`src/rtl/ec_pkg.sv`:
```
// Shared types for the EC sequence counter: count modes and controller states.
package ec_pkg;

    typedef enum logic [1:0] {
        UP_HALT   = 2'b00,
        DOWN_HALT = 2'b01,
        UP_WRAP   = 2'b10,
        PING_PONG = 2'b11
    } ec_mode_t;

    typedef enum logic [1:0] {
        ST_LOAD = 2'b00,
        ST_RUN  = 2'b01,
        ST_HALT = 2'b10
    } ec_state_t;

    // Halt modes finish with H set; the other two run until reset.
    function automatic logic is_halt_mode(input ec_mode_t m);
        return (m == UP_HALT) || (m == DOWN_HALT);
    endfunction

endpackage

```
`src/rtl/ec_prescaler.sv`:
```
// Divides enabled cycles by PRESCALE and emits a one-cycle step strobe.
// The phase is held while en is low; clr restarts the interval.
module ec_prescaler #(
    parameter int unsigned PRESCALE = 1
) (
    input  logic clk,
    input  logic Reset,
    input  logic en,
    input  logic clr,
    output logic step
);

    localparam int unsigned CW = (PRESCALE > 1) ? $clog2(PRESCALE) : 1;
    localparam logic [CW-1:0] LAST = CW'(PRESCALE - 1);

    logic [CW-1:0] cnt_q;
    logic [CW-1:0] cnt_d;
    logic          at_last;

    // With PRESCALE = 1 the counter is pinned at 0, so step simply follows en.
    assign at_last = (cnt_q == LAST);
    assign step    = en && !clr && at_last;

    always_comb begin
        // NOTE: every combinational output gets a default first so no path leaves it unassigned (no latch).
        cnt_d = cnt_q;
        if (clr) begin
            cnt_d = '0;
        end else if (en) begin
            cnt_d = at_last ? '0 : cnt_q + CW'(1);
        end
    end

    // NOTE: sequential state uses non-blocking assignment so every register samples pre-edge values.
    always_ff @(posedge clk) begin
        if (Reset) begin
            cnt_q <= '0;
        end else begin
            cnt_q <= cnt_d;
        end
    end

endmodule

```
`src/rtl/ec_seq_counter.sv`:
```
// Target counter: latches A and mode after reset, steps led toward A at a prescaled rate,
// and reports completion (H), end-of-span turnarounds (wrap) and direction (dir).
module ec_seq_counter
    import ec_pkg::*;
#(
    parameter int unsigned WIDTH    = 8,
    parameter int unsigned PRESCALE = 1
) (
    input  logic             clk,
    input  logic             Reset,
    input  logic [WIDTH-1:0] A,
    input  logic [1:0]       mode,
    input  logic             en,
    output logic [WIDTH-1:0] led,
    output logic             H,
    output logic             wrap,
    output logic             dir
);

    ec_state_t        state_q, state_d;
    ec_mode_t         mode_q, mode_d;
    ec_mode_t         mode_in;
    logic [WIDTH-1:0] tgt_q, tgt_d;
    logic [WIDTH-1:0] led_q, led_d;
    logic             h_q, h_d;
    logic             wrap_q, wrap_d;
    logic             dir_q, dir_d;

    logic             step;
    logic             presc_en;
    logic             presc_clr;
    logic [WIDTH-1:0] led_inc;
    logic [WIDTH-1:0] led_dec;
    logic             halt_hit;

    assign mode_in = ec_mode_t'(mode);
    assign led_inc = led_q + WIDTH'(1);
    assign led_dec = led_q - WIDTH'(1);

    // Never wraps arithmetically: led stays within 0..tgt in every mode.
    assign halt_hit = ((mode_q == UP_HALT)   && (led_inc == tgt_q)) ||
                      ((mode_q == DOWN_HALT) && (led_dec == '0));

    assign presc_en  = en && (state_q == ST_RUN);
    assign presc_clr = (state_q == ST_LOAD);

    ec_prescaler #(
        .PRESCALE (PRESCALE)
    ) u_prescaler (
        .clk   (clk),
        .Reset (Reset),
        .en    (presc_en),
        .clr   (presc_clr),
        .step  (step)
    );

    always_ff @(posedge clk) begin
        if (Reset) begin
            state_q <= ST_LOAD;
        end else begin
            state_q <= state_d;
        end
    end

    always_comb begin
        state_d = state_q;
        case (state_q)
            ST_LOAD: state_d = (is_halt_mode(mode_in) && (A == '0)) ? ST_HALT : ST_RUN;
            ST_RUN:  if (step && halt_hit) state_d = ST_HALT;
            ST_HALT: state_d = ST_HALT;
            default: state_d = ST_LOAD;
        endcase
    end

    // Datapath: value, latched configuration and flags advance together on a step.
    always_comb begin
        tgt_d  = tgt_q;
        mode_d = mode_q;
        led_d  = led_q;
        h_d    = h_q;
        wrap_d = 1'b0;
        dir_d  = dir_q;
        case (state_q)
            ST_LOAD: begin
                tgt_d  = A;
                mode_d = mode_in;
                led_d  = (mode_in == DOWN_HALT) ? A : '0;
                dir_d  = (mode_in == DOWN_HALT);
                h_d    = is_halt_mode(mode_in) && (A == '0);
            end
            ST_RUN: begin
                if (step) begin
                    case (mode_q)
                        UP_HALT: begin
                            led_d = led_inc;
                            h_d   = halt_hit;
                        end
                        DOWN_HALT: begin
                            led_d = led_dec;
                            h_d   = halt_hit;
                        end
                        UP_WRAP: begin
                            if (led_q == tgt_q) begin
                                led_d  = '0;
                                wrap_d = 1'b1;
                            end else begin
                                led_d = led_inc;
                            end
                        end
                        PING_PONG: begin
                            if (tgt_q == '0) begin
                                wrap_d = 1'b1;
                            end else if (!dir_q) begin
                                led_d = led_inc;
                                if (led_inc == tgt_q) begin
                                    dir_d  = 1'b1;
                                    wrap_d = 1'b1;
                                end
                            end else begin
                                led_d = led_dec;
                                if (led_dec == '0) begin
                                    dir_d  = 1'b0;
                                    wrap_d = 1'b1;
                                end
                            end
                        end
                        default: led_d = led_q;
                    endcase
                end
            end
            default: led_d = led_q;
        endcase
    end

    always_ff @(posedge clk) begin
        if (Reset) begin
            tgt_q  <= '0;
            mode_q <= UP_HALT;
            led_q  <= '0;
            h_q    <= 1'b0;
            wrap_q <= 1'b0;
            dir_q  <= 1'b0;
        end else begin
            tgt_q  <= tgt_d;
            mode_q <= mode_d;
            led_q  <= led_d;
            h_q    <= h_d;
            wrap_q <= wrap_d;
            dir_q  <= dir_d;
        end
    end

    always_comb begin
        led  = led_q;
        H    = h_q;
        wrap = wrap_q;
        dir  = dir_q;
    end

endmodule

```
`config.mk`:
```
export PLATFORM = asap7
export DESIGN_NAME = ec_seq_counter
export DESIGN_NICKNAME = d
export VERILOG_FILES = /design/src/rtl/ec_pkg.sv /design/src/rtl/ec_prescaler.sv /design/src/rtl/ec_seq_counter.sv
export SDC_FILE = /design/constraint.sdc
export NUM_CORES = 1
export LEC_CHECK = 0
export BUFFER_PORTS_ARGS = -buffer_cell BUFx2_ASAP7_75t_R
export CAP_MARGIN = 20
export CORE_UTILIZATION = 65
export CORNER = BC
export CTS_BUF_LIST = BUFx4_ASAP7_75t_R
export CTS_CLUSTER_SIZE = 28
export DETAILED_ROUTE_END_ITERATION = 8
export PLACE_DENSITY_LB_ADDON = 0.1
export RECOVER_POWER = 50
export REMOVE_ABC_BUFFERS = 1
export SETUP_SLACK_MARGIN = 30.0
export SYNTH_ARGS = -nofsm -noshare
export SYNTH_HDL_FRONTEND = slang
export SYNTH_SLANG_ARGS = --single-unit
```
`constraint.sdc`:
```
# times in ps, capacitances in fF
create_clock -name clk -period 351 [get_ports clk]
set_input_delay 17.55 -clock clk [delete_from_list [all_inputs] [get_ports clk]]
set_output_delay 17.55 -clock clk [all_outputs]
set_load 10 [all_outputs]
```
==> results of run 1 <==
power breakdown:
part           switching [W]  internal, W  leakage, nW  total (W)
logic               0.000144     0.000140         15.4   0.000283
registers          0.0000382     0.000126         3.71   0.000165
clock network      0.0000351    0.0000225        0.294  0.0000576
total               0.000217     0.000289         19.4   0.000506
worst max-delay path, delay by kind of cell (launching register included):
| family | cells | cell delay [ps] |
|---|---|---|
| xor gates and xnor gates | 1 | 27 |
| DFF | 1 | 66 |
| AOI/OAI and AO/OA | 2 | 34 |
| and+or+nand+nor | 3 | 119 |
routing by layer:
metal  vias up  routed length [um]
M1         891                   -
M3         165                 295
M6           0                   0
M4          23                  63
M5           0                  21
M7           -                   0
M2        1200                 212
layout make-up:
| class | count | area [um^2] |
|---|---|---|
| clock buffers | 3 | 0.3062 |
| clock inverters | 1 | 0.08748 |
| fillers | 235 | 9.871 |
| inverters | 25 | 1.094 |
| multi-input cells | 171 | 18.57 |
| flip-flops and latches | 23 | 6.707 |
| well taps | 46 | 1.341 |
| repair buffers | 31 | 2.260 |
per-stage QoR:
| stage | utilization, % | hold slack (ps) | instance area (um^2) | worst slack (ps) |
|---|---|---|---|---|
| 2_1_floorplan | - | 24.37 | 26.38 | 104.9 |
| 3_3_place_gp | 73.04 | 42.05 | 29.39 | 98.24 |
| 3_5_place_dp | 73.04 | 42.13 | 29.39 | 95.81 |
| 4_1_cts | 75.47 | 5.069 | 30.37 | 100.5 |
| 5_1_grt | 75.47 | 4.828 | 30.37 | 93.76 |
| 6_report | 75.47 | 4.891 | 30.37 | 98.12 |
layout by cell type, fill, tap and decap left out:
| master | instances |
|---|---|
| XOR2x2 | 11 |
| XNOR2x2 | 4 |
| OR4x1 | 5 |
| AO221x1 | 4 |
| AO22x1 | 1 |
| AOI21x1 | 2 |
| OA21x2 | 8 |
| DFFHQNx1 | 23 |
| NOR2x1 | 6 |
| AND4x1 | 11 |
| OA211x2 | 18 |
| OR5x1 | 4 |
| OR2x2 | 6 |
| NOR3x1 | 2 |
| OAI21x1 | 6 |
| NAND2x1 | 21 |
| INVx4 | 1 |
| INVx1 | 25 |
| BUFx4 | 3 |
| AOI211x1 | 1 |
| AO32x1 | 7 |
| AND5x1 | 3 |
| OA31x2 | 1 |
| AND2x2 | 8 |
| AO21x1 | 13 |
| OR3x1 | 11 |
| NAND3x1 | 1 |
| AND3x1 | 15 |
| BUFx2 | 31 |
| AO211x2 | 2 |
path summary, 6_finish.rpt:
| path | depth (start not counted) | startpoint | slack (ps) | to |
|---|---|---|---|---|
| hold / removal | 3 | A[1] | 5 | led[1]$_SDFFE_PP0P_ |
| hold reg to reg | 2 | H$_SDFFE_PP0P_ | 47 | H$_SDFFE_PP0P_ |
| setup reg to reg | 6 | led[1]$_SDFFE_PP0P_ | 98 | wrap$_SDFF_PP0_ |
| setup / recovery | 6 | led[1]$_SDFFE_PP0P_ | 98 | wrap$_SDFF_PP0_ |
kinds of logic (layout without fill, tap and decap cells):
group | after synthesis | count (layout)
and+or+nand+nor | 93 | 93
AOI/OAI and AO/OA | 63 | 63
xor gates and xnor gates | 15 | 15
DFF | 23 | 23
buffers and inverters | 43 | 60
sequential cells by signal, summed over array words and instances (netlist names):
register,flops
H,1
dir,1
mode_q,2
wrap,1
tgt_q,8
led,8
state_q,2
what timing repair did:
item	in CTS	in global routing
setup buffers	0	0
hold endpoints to repair	9	0
hold buffers	8	0
gates resized for setup	0	0
==> impl_metrics.tcl, run 1 <==
set metrics [dict create \
    diodes 0 \
    placed_cells 288 \
    busiest_layer "M2" \
    grt_use_total_pct 10.44 \
    slowest_stage "DFFHQNx1" \
    cts_buffers 3 \
    p_leak_nw 19.39 \
    start_util_pct 69.28 \
    grt_use_m4_pct 2.719 \
    ys.flop_type "DFFHQNx1" \
    crit_arrival_ps 289 \
    drc 0 \
    grt_overflow 0 \
    cts_sinks 23 \
    yosys_warnings 1 \
    grt_max_degree 24 \
    cap_violations 0 \
    rows 23 \
    clk_path_buf_depth 2 \
    finalPower_w 0.0005057 \
    synthAdderAreaFrac_pct 0 \
    htreeDepth 1 \
    grt_util_m3_pct 21.92 \
    cts-root-buf "BUFx4" \
    fmax_mhz 3954 \
    area_growth_pct 8.943 \
    hold_viol 0 \
    dieArea_um2 73.07 \
    status "finished, final reports clean" \
    slew_violations 0 \
    detail_route.wl_per_cell_um 1.973 \
    netlist_area_um2 27.88 \
    gr-usage-m2_pct 22.94 \
    synth_xor_area_share_pct 8.630 \
    cts_tree "built" \
    fin_crit_sh_pct 72.05 \
    vias_per_cell 7.597 \
    vias 2279 \
    min_path_type "in -> reg" \
    place_hpwl_um 445.6 \
    yosysTopAreaCell "DFFHQNx1" \
    path_clk_slew_ps 21 \
    synth_compound_area_share_pct 26.46 \
    synth-seq-cells 23 \
    core-area_um2 40.24 \
    setup_viol 0 \
    drt-total-wl_um 592 \
    fin_cells 300 \
    yosysSeqAreaShare_pct 24.06 \
    path_max_fanout 13 \
    maxSlewHeadroom_pct 64.93 \
    ant_nets 0 \
    yosysMostFrequentCell "INVx1" \
    routabilityCongestion 0.5321 \
    drt_iter0_markers 37 \
    drive_above_1_share_pct 36.61 \
    synth-async-reset-ratio_pct 0 \
    rsz0062_at_grt "false" \
    synth-simple-area-share_pct 31.54 \
    synth_area_leaders "DFFHQNx1, OA211x2, NAND2x1" \
    insertion_delay_ps 41 \
    portBuffers 23 \
    crit_type "reg -> reg" \
    ir_drop_v 0.005311 \
    power_density_nw_per_um2 16650 \
    cp_cell_sequence "OR5x1, OR3x1, XOR2x2, AND5x1, OA21x2, OA211x2" \
    syn-instance-count 237 \
    io_pins 24 \
    synth_comb_area_leader "simple AND/OR/NAND/NOR gates" \
    grt_pass1_wl_um 939 \
    critPathLaunchType "flip-flop" \
    end_kind "flip-flop" \
    syn_area_per_cell_um2 0.1176 \
    fin_skew_ps 2.240 \
    required_ps 387 \
    firstDrtPassIters 3 \
    period_minus_slack_ps 252.9 \
    num-nets-final 268 \
    die_x_um 8.548 \
    tns_ps 0 \
    synth_top_area_share_pct 24.06 \
    max_slew.worst_pin.slew_ps 112.2 \
    yosys-top-cells-count "INVx1, DFFHQNx1, NAND2x1, OA211x2, AND3x1" \
    die_h_um 8.548 \
    synth_cell_types 30 \
    max_stage_delay_ps 66 \
    grt_pass1_vias 2014 \
]
No activity file was read; power rests on OpenSTA's default activity.
==> run 2, diff against run 1 <==
--- a/config.mk
+++ b/config.mk
@@ -5,9 +5,10 @@
 export SDC_FILE = /design/constraint.sdc
 export NUM_CORES = 1
 export LEC_CHECK = 0
+export ABC_AREA = 1
 export BUFFER_PORTS_ARGS = -buffer_cell BUFx2_ASAP7_75t_R
 export CAP_MARGIN = 20
-export CORE_UTILIZATION = 65
+export CORE_UTILIZATION = 55
 export CORNER = BC
 export CTS_BUF_LIST = BUFx4_ASAP7_75t_R
 export CTS_CLUSTER_SIZE = 28
==> constraint.sdc (replaced) <==
# times in ps, capacitances in fF
create_clock -name clk -period 220 [get_ports clk]
set_input_delay 11 -clock clk [delete_from_list [all_inputs] [get_ports clk]]
set_output_delay 11 -clock clk [all_outputs]
set_load 10 [all_outputs]
==> run 2 against run 1 <==
Net effect:
- highest routed layer unchanged
- non-clock buffer count rose by 32
- critical path type unchanged
- combinational power is 120% higher
- power grew 91%
- sequential power grew 55%
- clock power rose by 64%
- sequential cell count stayed put
- worst hold slack worse by 4.9 ps
- register-to-register slack got worse by 82 ps
- critical endpoint is now state_q[1]$_SDFFE_PP0P_
==> impl_metrics.tcl, run 2 <==
set metrics [dict create \
    pre_cts_ws_ps 6.156 \
    insertion_delay_ps 41 \
    min_path_type "in -> reg" \
    max_stage_delay_ps 58 \
    p_leak_nw 22.05 \
    vias_per_cell 6.254 \
    drive_above_1_share_pct 42.76 \
    synth-seq-cells 23 \
    slowest_stage "DFFHQNx1" \
    drt-total-wl_um 560 \
    netlist_area_um2 28.46 \
    cts-root-buf "BUFx4" \
    rsz0062_at_grt "true" \
    synth_top_area_share_pct 23.57 \
    finalPower_w 0.0009651 \
    ys.flop_type "DFFHQNx1" \
    max_slew.worst_pin.slew_ps 109.7 \
    final_cell_mix "BUFx2, INVx1, AOI21x1" \
    yosys-top-cells-count "INVx1, AOI21x1, DFFHQNx1, NAND2x1, OAI21x1" \
    io_pins 24 \
    ir_drop_v 0.005490 \
    clk_path_buf_depth 2 \
    dieArea_um2 84.51 \
    synth_area_leaders "DFFHQNx1, AOI21x1, XOR2x2" \
    portBuffers 23 \
    yosys_warnings 1 \
    start_util_pct 56.88 \
    required_ps 253 \
    critPathLaunchType "flip-flop" \
    routabilityCongestion 0.5602 \
    cap_violations 0 \
    yosysSeqAreaShare_pct 23.57 \
    diodes 0 \
    fmax_mhz 4908 \
    place_hpwl_um 447.2 \
    area_growth_pct 20.85 \
    cts_tree "built" \
    core-area_um2 50.04 \
    grt_overflow 0 \
    fillers 299 \
    htreeDepth 1 \
    drt_iter0_markers 25 \
    drc 0 \
    rows 26 \
    grt_pass1_wl_um 922 \
    slew_violations 0 \
    die_x_um 9.193 \
    placed_cells 313 \
    fin_crit_sh_pct 92.61 \
    num-nets-final 304 \
    crit_arrival_ps 237 \
    final_common_cell "BUFx2" \
    die_h_um 9.193 \
    cp_cell_sequence "NOR2x1, NAND3x2, XOR2x1, OAI21x1, NOR2x1, AOI21x1, OAI21x1, AND3x2" \
    status "finished, final reports clean" \
    yosysMostFrequentCell "INVx1" \
    path_clk_slew_ps 20 \
    syn_area_per_cell_um2 0.1206 \
    fin_cells 342 \
    crit_type "reg -> reg" \
    maxSlewHeadroom_pct 65.71 \
    cts_buffers 3 \
    hold_viol 0 \
    synth-async-reset-ratio_pct 0 \
    setup_viol 0 \
    path_max_fanout 5 \
    fin_skew_ps 2.985 \
    reg2reg_slack_ps 16 \
    power_density_nw_per_um2 28060 \
    grt_pass1_vias 1990 \
    detail_route.wl_per_cell_um 1.637 \
    tns_ps 0 \
    yosysTopAreaCell "DFFHQNx1" \
    synth_cell_types 34 \
    period_minus_slack_ps 203.7 \
    cts_sinks 23 \
    grt_max_degree 13 \
    grt_use_total_pct 8.324 \
    firstDrtPassIters 2 \
    vias 2139 \
    end_kind "flip-flop" \
    setup_ws_ps 16.26 \
    ant_nets 0 \
    syn-instance-count 236 \
]
[run 2: changes by cell type in the layout (fill, tap and decap cells not counted), moves of 8 or more]
cell and change:
AND3x1 -10, OR3x1 -11, BUFx3 +22, AND4x1 -9
INVx1 +8, BUFx2 +8, OAI21x1 +13, AOI21x1 +21
OA211x2 -17
[run 2: area by class of cell]
| class | instances | area (um^2) | area share (%) |
|---|---|---|---|
| Inverter | 35 | 1.560 | 4.536 |
| Tap cell | 52 | 1.516 | 4.409 |
| Multi-Input combinational cell | 165 | 19.10 | 55.53 |
| Clock buffer | 4 | 0.4082 | 1.187 |
| Sequential cell | 23 | 6.751 | 19.63 |
| Timing Repair Buffer | 63 | 5.059 | 14.71 |
[run 2: where the power goes]
part           internal (W)  switching (W)  leakage, nW
logic              0.000269       0.000346         17.9
clock network     0.0000437      0.0000508        0.304
registers          0.000212      0.0000427         3.84
[run 2: critical path: cells and delay by family (launching register included)]
| kind | cells | cell delay, ps |
|---|---|---|
| compound gates | 3 | 36 |
| flops | 1 | 58 |
| xor+xnor | 1 | 20 |
| simple gates | 4 | 81 |
[run 2: kinds of logic (layout without fill, tap and decap cells)]
group           after synthesis  after routing  synth area share, %
compound gates               79             79                30.33
simple gates                 65             65                24.23
buf+inv                      48            102                9.939
flops                        23             23                23.57
xor+xnor                     21             21                11.94
[run 2: metrics by stage]
step | util, % | area [um^2] | hold slack, ps
floorplan | - | 27.19 | 5.734
global placement | 63.35 | 31.70 | 29.36
detailed placement | 63.35 | 31.70 | 29.38
CTS | 68.36 | 34.20 | 0.1052
global route | 68.74 | 34.39 | 1.017
finish | 68.74 | 34.39 | 0.02143
[run 2: path summary, 6_finish.rpt]
kind / cells after the start / to / startpoint
max: 8 / state_q[1]$_SDFFE_PP0P_ / led[4]$_SDFFE_PP0P_
min reg2reg: 1 / tgt_q[7]$_SDFFE_PP0P_ / tgt_q[7]$_SDFFE_PP0P_
min: 3 / H$_SDFFE_PP0P_ / Reset
max reg2reg: 8 / state_q[1]$_SDFFE_PP0P_ / led[4]$_SDFFE_PP0P_
[run 2: layer usage]
metal | global-route usage (%) | wire length, um | up-vias
M3 | 17.40 | 279 | 93
M1 | - | - | 874
M5 | 1.143 | 6 | 0
M4 | 1.664 | 36 | 10
M6 | 0 | 0 | 0
M7 | 0 | 0 | -
M2 | 19.74 | 238 | 1162
[run 2: timing repair]
action                                 4_1_cts  5_1_grt
pin swaps                                    6        3
setup buffers                                9        2
endpoints found under the hold margin       17        0
hold buffers                                14        0
gates resized for setup                      9        0
setup endpoints to repair                   13       13
